`src/rtl/hazard_controller.sv`:
```
// hazard_controller: RV32I five-stage pipeline sequencer.
// Detects decode-vs-execute/memory register dependencies, registers the
// execute-stage forwarding selects, and sequences load-use stalls and
// taken-branch flushes through a small FSM.
// Optional feature macro: HAZARD_PERF_CNT_EN adds stall_count / flush_count.
module hazard_controller #(
  parameter int unsigned FLUSH_CYCLES = 2,
  parameter int unsigned REG_ADDR_W   = 5
) (
  input  logic                  clk,
  input  logic                  rst_n,
  input  logic [REG_ADDR_W-1:0] rs1_addr_dec,
  input  logic [REG_ADDR_W-1:0] rs2_addr_dec,
  input  logic                  rs1_used_dec,
  input  logic                  rs2_used_dec,
  input  logic [REG_ADDR_W-1:0] rd_addr_ex,
  input  logic                  reg_write_ex,
  input  logic                  is_load_ex,
  input  logic [REG_ADDR_W-1:0] rd_addr_mem,
  input  logic                  reg_write_mem,
  input  logic                  branch_taken_ex,
  output logic [1:0]            forward_control_src1,
  output logic [1:0]            forward_control_src2,
  output logic                  stall_fetch,
  output logic                  stall_decode,
  output logic                  bubble_execute,
  output logic                  flush_decode,
  output logic [1:0]            state_out
`ifdef HAZARD_PERF_CNT_EN
  ,
  output logic [31:0]           stall_count,
  output logic [31:0]           flush_count
`endif
);

  typedef enum logic [1:0] {
    RUN        = 2'b00,
    LOAD_STALL = 2'b01,
    FLUSH      = 2'b10
  } state_t;

  localparam logic [2:0] FLUSH_LOAD = 3'(FLUSH_CYCLES - 1);

  state_t     state_q, state_d;
  logic [2:0] cnt_q, cnt_d;
  logic [1:0] fwd1_d, fwd2_d;
  logic       match_ex_1, match_ex_2, match_mem_1, match_mem_2;
  logic       load_use;

  // Dependency compare of the decode sources against in-flight destinations
  always_comb begin
    match_ex_1  = rs1_used_dec & reg_write_ex  & (rd_addr_ex  == rs1_addr_dec) & (rs1_addr_dec != '0);
    match_ex_2  = rs2_used_dec & reg_write_ex  & (rd_addr_ex  == rs2_addr_dec) & (rs2_addr_dec != '0);
    match_mem_1 = rs1_used_dec & reg_write_mem & (rd_addr_mem == rs1_addr_dec) & (rs1_addr_dec != '0);
    match_mem_2 = rs2_used_dec & reg_write_mem & (rd_addr_mem == rs2_addr_dec) & (rs2_addr_dec != '0);
    load_use    = is_load_ex & (match_ex_1 | match_ex_2);
  end

  // Forward select candidates; the execute-stage producer wins over memory
  always_comb begin
    fwd1_d = 2'b00;
    fwd2_d = 2'b00;
    if (match_ex_1 && !is_load_ex) fwd1_d = 2'b01;
    else if (match_mem_1)          fwd1_d = 2'b10;
    if (match_ex_2 && !is_load_ex) fwd2_d = 2'b01;
    else if (match_mem_2)          fwd2_d = 2'b10;
  end

  // Next-state and pipeline control decode
  always_comb begin
    state_d        = state_q;
    cnt_d          = cnt_q;
    stall_fetch    = 1'b0;
    stall_decode   = 1'b0;
    bubble_execute = 1'b0;
    flush_decode   = 1'b0;
    unique case (state_q)
      RUN: begin
        if (branch_taken_ex) begin
          // the branch cycle itself is the first squash cycle
          flush_decode   = 1'b1;
          bubble_execute = 1'b1;
          if (FLUSH_CYCLES > 1) begin
            state_d = FLUSH;
            cnt_d   = FLUSH_LOAD;
          end
        end else if (load_use) begin
          stall_fetch    = 1'b1;
          stall_decode   = 1'b1;
          bubble_execute = 1'b1;
          state_d        = LOAD_STALL;
        end
      end
      LOAD_STALL: state_d = RUN;
      FLUSH: begin
        // branch_taken_ex is ignored: only bubbles occupy execute here
        if (cnt_q != '0) begin
          flush_decode   = 1'b1;
          bubble_execute = 1'b1;
          cnt_d          = cnt_q - 3'd1;
        end
        if (cnt_q <= 3'd1) state_d = RUN;
      end
      default: state_d = RUN;
    endcase
    if (!rst_n) begin
      stall_fetch    = 1'b0;
      stall_decode   = 1'b0;
      bubble_execute = 1'b0;
      flush_decode   = 1'b0;
    end
  end

  // State, flush counter and forward select registers
  always_ff @(posedge clk or negedge rst_n) begin
    if (!rst_n) begin
      state_q              <= RUN;
      cnt_q                <= '0;
      forward_control_src1 <= 2'b00;
      forward_control_src2 <= 2'b00;
    end else begin
      state_q <= state_d;
      cnt_q   <= cnt_d;
      // squash cycles clear the selects; a load-use stall keeps them
      if (flush_decode) begin
        forward_control_src1 <= 2'b00;
        forward_control_src2 <= 2'b00;
      end else if (!stall_decode) begin
        forward_control_src1 <= fwd1_d;
        forward_control_src2 <= fwd2_d;
      end
    end
  end

  assign state_out = state_q;

`ifdef HAZARD_PERF_CNT_EN
  // Performance counters for stall and flush cycles, wrapping at 2^32
  always_ff @(posedge clk or negedge rst_n) begin
    if (!rst_n) begin
      stall_count <= '0;
      flush_count <= '0;
    end else begin
      if (stall_fetch)  stall_count <= stall_count + 32'd1;
      if (flush_decode) flush_count <= flush_count + 32'd1;
    end
  end
`endif

endmodule

```
`config.mk`:
```
export PLATFORM = ihp-sg13g2
export DESIGN_NAME = hazard_controller
export DESIGN_NICKNAME = d
export VERILOG_FILES = /design/src/rtl/hazard_controller.sv
export SDC_FILE = /design/constraint.sdc
export NUM_CORES = 1
export LEC_CHECK = 0
export ABC_AREA = 1
export CORE_AREA = 25 25 88 91
export DETAILED_ROUTE_END_ITERATION = 8
export DIE_AREA = 0 0 113 116
export DONT_BUFFER_PORTS = 1
export SKIP_LAST_GASP = 1
export SLEW_MARGIN = 20
export SYNTH_ARGS = -nofsm -noshare
export SYNTH_HDL_FRONTEND = slang
export SYNTH_SLANG_ARGS = --single-unit
```
`constraint.sdc`:
```
create_clock -name clk -period 3.1 [get_ports clk]
set_clock_uncertainty 0.2 [all_clocks]
set_input_delay 0.155 -clock clk [delete_from_list [all_inputs] [get_ports clk]]
set_output_delay 0.155 -clock clk [all_outputs]
set_load 0.02 [all_outputs]
```
After elaboration in Yosys (flattened, before gate mapping) --
Cells that the tools add are included.
Storage, ports and cells: bits in registers 9, input bits 28
Operators by class: add/subtract/negate cells 1, magnitude comparators 1, equal/unequal tests 10, mux-type cells 26, bitwise gates (word level) 14, reduce and logical (&&, ||, !) cells 10
Operators by type and width (count):
- 2-to-1 mux 2 bit | 11
- equality test 5 bit | 4
- AND 1 bit | 13
- nonzero test 5 bit | 2
- 2-to-1 mux 1 bit | 9
- 2-to-1 mux 3 bit | 2
- != test 2 bit, second input constant | 3
- one-hot mux 3 bit (2 select lines) | 1
- one-hot mux 1 bit (2 select lines) | 2
- one-hot mux 2 bit (2 select lines) | 1
- <= comparator 3 x 1 -> 1 bit, second input constant | 1
- != test 3 bit, second input constant | 1
- AND reduction 3 bit | 1
- nonzero test 3 bit | 1
- subtractor 3 x 1 -> 3 bit, second input constant | 1
- equality test 2 bit, second input constant | 1
- logical AND 1 bit | 2
- logical NOT 2 bit | 1
- != test 2 x 1 -> 1 bit, second input constant | 1
- AND reduction 2 bit | 1
- nonzero test 2 bit | 1
- logical NOT 1 bit | 1
- bitwise OR 1 bit | 1

Longest topological paths before layout --
Gate-level depths: netlist (run 1).
word-level depth 11, mapped depth 10

Worst setup path before layout (run 1) --
No wires, ideal clock.
kind input-to-output, from in rs1_used_dec, to out stall_fetch, arrival 0.958 ns, required time 2.745 ns, setup slack 1.787 ns, stages 9, cell sequence nand2_1 nor2_1 nand2_1 nor2_2 nand2_2 nand2_2 nand4_1 nor2_1 buf_1
Between the ends: word-level cells in the longest chain between the ends 9
RTL lines:
- from (decl) | RTL line 14 | input logic rs1_used_dec,
- AND 1 bit (3 in series) | RTL line 52 | match_ex_1 = rs1_used_dec & reg_write_ex & (rd_addr_ex == rs1_addr_dec) & (rs1_addr_dec != '0);
- bitwise OR 1 bit | RTL line 56 | load_use = is_load_ex & (match_ex_1 | match_ex_2);
- AND 1 bit | RTL line 56
- 2-to-1 mux 1 bit (4 in series)
- to (decl) | RTL line 24 | output logic stall_fetch,
Every way passes these cells.

Worst setup path in the final report (run 1) --
from reg state_q[1] (netlist: state_out[1]), to out stall_fetch
Between the ends: word-level cells in the longest chain between the ends 3
RTL lines:
- from (decl) | RTL line 44 | state_t state_q, state_d;
- from (signal assigned) | RTL line 122 | state_q <= state_d;
- logical NOT 2 bit
- 2-to-1 mux 1 bit (2 in series)
Every way passes these cells.

==> flow_summary.ini, run 1 <==
[run_status]
status = finished, final reports clean

[finish]
seq_area_um2 = 441
multi_input_area_um2 = 983
nFillCells = 270
area_delta_synth_final_pct = 5.20
drive_above_1_share = 0.179
fin_cells = 151
nets = 180
antenna_cells = 0

[setup_path]
critPathRequiredTime_ns = 2.74
crit_family = simple AND/OR/NAND/NOR gates
path_class = reg -> out
cp.arrival_ns = 1.05
path_max_fanout = 4
slowest_stage = nor2_1
end_kind = output port
critical_path.max_stage_delay_ns = 0.34
cp.buffers_inverters = 0
crit_chain = nor2_1, nand4_1, nor2_1
path_common_cell = nor2_1
worst_setup_path_start_kind = flop
ff2ff_setup_slack_ns = 1.81

[clock_network]
cts_resized = 0
cts-buffers-inserted = 3
clkTransAtPathRegs_ns = 0.06
clockBufferDepth = 2
cts_setup_buffers = 0
cts-root-buf = buf_2
cts_tree = built
cts_sinks = 9
postCtsHoldBufs = 4
h-tree-depth = 1
insertion_delay_ns = 0.16

[grt]
gr-total-overflow = 0
first_global_vias = 827
track_usage = 0.0366
grt_max_degree = 10
antenna_found_initial = 0
grt_pass1_wl_um = 5250

[yosys]
synth_fp_nets = 172
ys_seq_area_frac = 0.275
yosysWarningCount = 1
ys_seq_elements = 9
netlist_instances = 144
synth_area_um2 = 1600
yosysUniqueCellTypes = 23
synth_flop_cell = dfrbpq_1
synth.avg_cell_area_um2 = 11.1

[placement]
finalWeightedCongestion = 0.541
dp_cells = 142
dp_hpwl_um = 3110
port-buffer-count = 0
dp_slack_ns = 1.71

[die]
die_h_um = 116
io_pins = 38
die_area_um2 = 13100
rows = 17
die-width_um = 113
initial_core_util = 0.400
core_area_um2 = 4010
n_tap_cell = 0

[sta]
finalCritPeriodShare = 0.453
timing.setup.tns_ns = 0
rsz0062_at_grt = false
drv_slew = 0
finalHoldViolCount = 0
min_period_ns = 1.40
tightest_slew_ns = 0.371
drv_fanout = 0
maxSlewHeadroom = 0.852
fin_hold_ws_ns = 0.00758
setup_violations = 0
setup_ws_ns = 1.70
max_freq_mhz = 712

[route]
wire_per_inst_um = 23.7
drc = 0
num_vias = 868
vias_per_cell = 5.75
first_pass_iters = 4
ant_nets = 0
wl_um = 3580
drt_iter0_drc = 55

[power_and_ir_drop]
p_seq_frac = 0.638
switching_share = 0.217
power_mw = 0.259
intPower_mw = 0.203
peakVddDrop_uv = 1730
clkPwrFrac = 0.176
p_sw_mw = 0.0563
power.leakage_nw = 149
pwr-share-comb = 0.186
p_per_area_nw_per_um2 = 154

[hold_path]
hold_class = in -> reg

[job]
cap_violations = 0
==> state kept, by name, summed over array words and instances, names as in the netlist <==
signal and flops:
state_out 2, cnt_q 3, forward_control_src2 2, forward_control_src1 2
==> cells in the mapped netlist, types with 2 or more instances <==
| cell type | n | share of area |
|---|---|---|
| nand2_1 | 32 | 0.14 |
| nor2_1 | 24 | 0.11 |
| inv_1 | 15 | 0.051 |
| dfrbpq_1 | 9 | 0.27 |
| nand2_2 | 8 | 0.054 |
| nor2_2 | 7 | 0.048 |
| o21ai_1 | 7 | 0.040 |
| inv_2 | 5 | 0.023 |
| nand3_1 | 5 | 0.028 |
| nand4_1 | 5 | 0.034 |
| a21oi_1 | 4 | 0.023 |
| xnor2_1 | 4 | 0.036 |
| xor2_1 | 4 | 0.036 |
| nand2b_1 | 3 | 0.017 |
| inv_4 | 2 | 0.014 |
| nor2b_1 | 2 | 0.011 |
| nor3_1 | 2 | 0.011 |
==> tightest hold or removal path, delay by kind of cell <==
kind | cells | cell delay, ns
simple gates | 3 | 0.15
==> placed cells by master, fill, tap and decap left out <==
cell type	count
nor2b_2	1
inv_8	1
nand4_1	5
inv_1	16
nand2b_1	3
buf_1	1
inv_4	2
a21oi_1	4
xnor2_1	4
nor3_1	2
nand2_1	32
nand2_2	8
and2_1	1
nand3_1	5
o21ai_1	7
nor2b_1	2
dlygate4sd3_1	4
nor2_2	7
inv_2	5
nor2_1	24
xor2_1	4
and3_1	1
buf_2	3
dfrbpq_1	9
==> stage by stage <==
stage,util,cell area [um2]
after floorplan,-,1600
after global placement,0.395,1580
after detailed placement,0.395,1580
after CTS,0.419,1680
after global routing,0.421,1690
final,0.421,1690
==> cell families after synthesis <==
| group | synth area share |
|---|---|
| AOI/OAI and AO/OA | 0.0622 |
| xor gates and xnor gates | 0.0724 |
| buffers and inverters | 0.112 |
| DFF | 0.275 |
| and+or+nand+nor | 0.479 |
==> power groups by stage <==
stage	Clock, mW	Combinational, mW	Sequential (mW)
after global routing	0.0498	0.0545	0.165
after floorplan	0	0.0374	0.167
after global placement	0	0.0418	0.168
after CTS	0.0456	0.0481	0.165
final	0.0456	0.0481	0.165
after detailed placement	0	0.0435	0.168
==> final cells by class <==
cell class / count / area share
inverters: 23 / 0.0935
flip-flops and latches: 9 / 0.261
multi-input cells: 110 / 0.583
clock buffers: 3 / 0.0161
repair buffers: 5 / 0.0430
clock inverters: 1 / 0.00323
==> routing by layer <==
layer / global-route usage / routed length [um] / vias to the layer above
Metal1: - / - / 458
Metal2: 0.0837 / 1660 / 374
Metal3: 0.0622 / 1740 / 36
Metal4: 0.00281 / 187 / 0
Metal5: 0 / 0 / -
==> worst paths after layout <==
check | from | to | depth (start not counted)
setup / recovery | state_out[1] | stall_fetch | 3
hold / removal | rst_n | forward_control_src2[0] | 3
setup reg to reg | state_out[1] | state_out[0] | 3
hold reg to reg | cnt_q[2] | cnt_q[2] | 2
max in group asynchronous | rst_n | forward_control_src2[0] | 2
min in group asynchronous | rst_n | state_out[1] | 1
No activity file was read; power rests on OpenSTA's default activity.
==> inputs of run 2 (changes only) <==
clock period = 1.2 ns   (was 3.1 ns; I/O delays follow)
==> flow_summary.ini, run 2 (synthesis gave the netlist of run 1 again) <==
[route]
wl_um = 3610
first_pass_iters = 4
drt_iter0_drc = 64
wl_metal4_um = 101
metal3_length_um = 1730
metal2Wirelength_um = 1780
vias_per_cell = 5.49
ant_nets = 0
num_vias = 846
drc = 0
wire_per_inst_um = 23.4

[sta]
rsz0062_at_grt = true
finalHoldViolCount = 13
timing.setup.tns_ns = 0
fin_hold_ws_ns = -0.211
max_freq_mhz = 869
min_period_ns = 1.15
tightest_slew_ns = 0.156
finalCritPeriodShare = 0.958
drv_fanout = 0
setup_violations = 0
drv_slew = 0
maxSlewHeadroom = 0.938

[setup_path]
worst_setup_path_start_kind = flop
slowest_stage = dfrbpq_2
path_class = reg -> out
path_max_fanout = 4
critPathRequiredTime_ns = 0.94
cp.arrival_ns = 0.89
end_kind = output port
crit_chain = buf_2, nor2_2, nand4_1, nor2_1, buf_4
critical_path.max_stage_delay_ns = 0.21

[power_and_ir_drop]
power_mw = 0.673
p_sw_mw = 0.147
switching_share = 0.218
p_seq_frac = 0.633
peakVddDrop_uv = 1800
intPower_mw = 0.526
pwr-share-comb = 0.189
power.leakage_nw = 148
p_per_area_nw_per_um2 = 390
clkPwrFrac = 0.178

[die]
initial_core_util = 0.400
die-width_um = 113
die_area_um2 = 13100
die_h_um = 116
core_area_um2 = 4010
n_tap_cell = 0
io_pins = 38
rows = 17

[finish]
largest_reg_flops = 3
nFillCells = 265
multi_input_area_um2 = 1000
mostFrequentLayoutCell = nand2_1
antenna_cells = 0
drive_above_1_share = 0.253
seq_area_um2 = 445
layout_common_cells = nand2_1, nor2_1, inv_1
top_register = cnt_q
nets = 183
area_delta_synth_final_pct = 7.69

[run_status]
violations = negative hold slack
status = finished, violations left

[clock_network]
cts-root-buf = buf_2
insertion_delay_ns = 0.16
h-tree-depth = 1
cts_tree = built
cts-buffers-inserted = 3
clkTransAtPathRegs_ns = 0.06
postCtsHoldBufs = 2
clockBufferDepth = 2
cts_sinks = 9

[hold_path]
hold_class = in -> async

[grt]
grt_max_degree = 13
first_global_vias = 855
gr-total-overflow = 0
grt_pass1_wl_um = 5540
track_usage = 0.0383
antenna_found_initial = 0

[job]
cap_violations = 0

[placement]
finalWeightedCongestion = 0.541
port-buffer-count = 0
dp_hpwl_um = 3180
-- run 2: cell types whose count changed in the layout (fill, tap and decap cells not counted), moves of 2 or more --
| cell | previous run | this run |
|---|---|---|
| dfrbpq_1 | 9 | 7 |
| nand2_1 | 32 | 30 |
| dfrbpq_2 | 0 | 2 |
| nor2_1 | 24 | 21 |
| nand2_2 | 8 | 10 |
| nor2_2 | 7 | 10 |
| inv_2 | 5 | 7 |
| inv_1 | 16 | 14 |
| dlygate4sd3_1 | 4 | 2 |
| buf_1 | 1 | 4 |
-- run 2: metal layers --
| metal | track usage | vias up | share of wire |
|---|---|---|---|
| Metal4 | 0 | 0 | 0.028 |
| Metal5 | 0 | - | 0 |
| Metal2 | 0.0897 | 366 | 0.49 |
| Metal1 | - | 465 | - |
| Metal3 | 0.0655 | 15 | 0.48 |
-- run 2: worst paths after layout --
kind	from	end	slack (ns)	depth (start not counted)
setup / recovery	state_out[0]	stall_decode	0.05	5
hold / removal	rst_n	state_out[0]	-0.21	0
setup reg to reg	state_out[0]	forward_control_src2[0]	0.08	8
hold reg to reg	cnt_q[2]	cnt_q[2]	0.09	2
max in group asynchronous	rst_n	cnt_q[2]	0.98	0
min in group clk	rst_n	forward_control_src1[0]	-0.09	3
-- run 2: critical path: cells and delay by family, from the launching register on --
| family | cells | cell delay [ns] |
|---|---|---|
| AND/OR/NAND/NOR | 3 | 0.30 |
| buffers and inverters | 2 | 0.22 |
| flip-flops | 1 | 0.21 |
-- run 2: cell type report --
class / instances / area share
Inverter: 23 / 0.0935
Timing Repair Buffer: 8 / 0.0494
Clock inverter: 1 / 0.00315
Clock buffer: 3 / 0.0158
Sequential cell: 9 / 0.257
Multi-Input combinational cell: 110 / 0.581
-- run 2: timing repair --
action | in CTS | in global routing
resized for setup | 0 | 11
endpoints found under the setup margin | 0 | 6
setup buffers | 0 | 3
hold endpoints to repair | 17 | 13
-- run 2: power by group through the flow --
stage	clock network (mW)	registers [mW]	logic [mW]
finish	0.120	0.426	0.127
floorplan	0	0.432	0.0967
CTS	0.120	0.425	0.122
global route	0.134	0.426	0.144
detailed placement	0	0.432	0.116
global placement	0	0.431	0.112
-- run 2: through the flow --
stage | util | cell area [um2] | worst slack [ns] | hold slack [ns] | std cells
final | 0.431 | 1730 | 0.0498 | -0.211 | 154
after floorplan | - | 1600 | 0.0770 | -0.0430 | 144
after global routing | 0.431 | 1730 | -0.0178 | -0.219 | 154
after CTS | 0.418 | 1680 | 0.0230 | -0.205 | 151
after global placement | 0.402 | 1610 | 0.106 | -0.0375 | 145
after detailed placement | 0.402 | 1610 | 0.0888 | -0.0379 | 145
==> inputs of run 3 (changes only) <==
BUFFER_PORTS_ARGS = -buffer_cell sg13g2_buf_2   (was default)
DONT_BUFFER_PORTS = default   (was 1)
HOLD_SLACK_MARGIN = 0.03   (was default)
PLACE_DENSITY = 0.7   (was default)
==> flow_summary.ini, run 3 (synthesis gave the netlist of run 1 again) <==
[route]
wire_per_inst_um = 21.0
wl_um = 4240
ant_nets = 0
vias_per_cell = 5.24
drc = 0
num_vias = 1058
drt_iter0_drc = 70
first_pass_iters = 4

[sta]
drv_fanout = 0
maxSlewHeadroom = 0.917
drv_slew = 0
max_freq_mhz = 821
timing.setup.tns_ns = -0.0189
rsz0062_at_grt = true
fin_hold_ws_ns = 0.0843
min_period_ns = 1.22
finalCritPeriodShare = 1.01
finalHoldViolCount = 0
setup_violations = 2
tightest_slew_ns = 0.207
setup_ws_ns = -0.0175

[setup_path]
path_class = in -> reg
critPathRequiredTime_ns = 1.05
r2r_end = forward_control_src1[1]
cp.arrival_ns = 1.07
endpoint = forward_control_src2[1]
worst_setup_path_start_kind = primary input
crit_family = simple AND/OR/NAND/NOR gates
ff2ff_setup_slack_ns = 0.03
cp.depth = 7
crit_chain = dlygate4sd3_1, buf_2, nor3_1, and2_2, nand3_1, nand2_2, nand2_1
ff2ff_path_depth = 11
r2r_start = state_out[0]
cp.buffers_inverters = 2
end_kind = flop
critical_path.max_stage_delay_ns = 0.36
path_max_fanout = 5
startpoint = branch_taken_ex
slowest_stage = dlygate4sd3_1

[clock_network]
cts-root-buf = buf_2
cts_sinks = 9
insertion_delay_ns = 0.16
clockBufferDepth = 2
cts-buffers-inserted = 3
cts_tree = built
clkTransAtPathRegs_ns = 0.06
h-tree-depth = 1

[run_status]
violations = negative setup slack
status = finished, violations left

[finish]
seq_area_um2 = 445
layout_common_cells = buf_2, nand2_1, nand2_2
top_register = cnt_q
nets = 231
drive_above_1_share = 0.441
nFillCells = 222
area_delta_synth_final_pct = 47.1
fin_util = 0.588
largest_reg_flops = 3
mostFrequentLayoutCell = buf_2
fin_cells = 202
antenna_cells = 0
multi_input_area_um2 = 1050

[grt]
track_usage = 0.0419
first_global_vias = 1075
grt_pass1_wl_um = 6170
antenna_found_initial = 0
gr-total-overflow = 0
grt_max_degree = 8

[job]
cap_violations = 0

[placement]
port-buffer-count = 37
dp_hpwl_um = 3260
finalWeightedCongestion = 0.543
dp_cells = 182

[die]
core_area_um2 = 4010
die-width_um = 113
initial_core_util = 0.400
io_pins = 38
n_tap_cell = 0
die_area_um2 = 13100
rows = 17
die_h_um = 116

[power_and_ir_drop]
power.leakage_nw = 123
peakVddDrop_uv = 2680
p_per_area_nw_per_um2 = 332

[hold_path]
hold_class = in -> reg
## run 3: what timing repair did
item / CTS / global route
endpoints found under the hold margin: 9 / 0
pin swaps: 0 / 21
gates resized for setup: 1 / 40
hold buffers: 3 / 0
endpoints found under the setup margin: 2 / 8
setup buffers: 1 / 12
## run 3: layout make-up
cell class,instances,area share
multi-input combinational,110,0.446
timing repair buffer,56,0.281
sequential,9,0.188
inverter,23,0.0708
clock buffer,3,0.0115
clock inverter,1,0.00231
## run 3: per-layer routing
layer   part of all wire  vias to the layer above  global-route usage  wire (um)
Metal1                 -                      563                   -          -
Metal3              0.47                       31              0.0742       2000
Metal4             0.042                        2             0.00281        178
Metal2              0.48                      462              0.0921       2050
Metal5           0.00071                        -                   0          3
## run 3: worst register-to-register path, stage delays in order, from the launching register on
cell	delay [ns]
dfrbpq_2	0.22
inv_2	0.03
nand2_2	0.05
a21oi_2	0.05
inv_2	0.04
nand3_1	0.09
nand2_2	0.08
buf_8	0.09
nand2_2	0.05
nor2_2	0.06
nand2_2	0.05
nand2_1	0.03
## run 3: stage by stage
step	total power, mW	setup slack [ns]	area [um2]
floorplan	0.529	0.0770	1600
global placement	0.603	0.0851	1940
detailed placement	0.605	0.0725	1940
CTS	0.733	0.00407	2030
global route	0.828	-0.0577	2360
finish	0.783	-0.0175	2360
## run 3: worst min-delay path by stage
stage,from,to,cells past startpoint
2_1_floorplan,rst_n,cnt_q[0],0
4_1_cts,rd_addr_mem[3],forward_control_src1[1],8
6_report,is_load_ex,state_out[0],3
3_3_place_gp,cnt_q[2],cnt_q[2],2
3_5_place_dp,cnt_q[2],cnt_q[2],2
5_1_grt,is_load_ex,state_out[0],3
## run 3: power by group
part | internal [mW] | total [mW] | switching [mW]
Clock | 0.0522 | 0.119 | 0.0663
Combinational | 0.122 | 0.239 | 0.117
Sequential | 0.421 | 0.426 | 0.00446
Total | 0.595 | 0.783 | 0.188
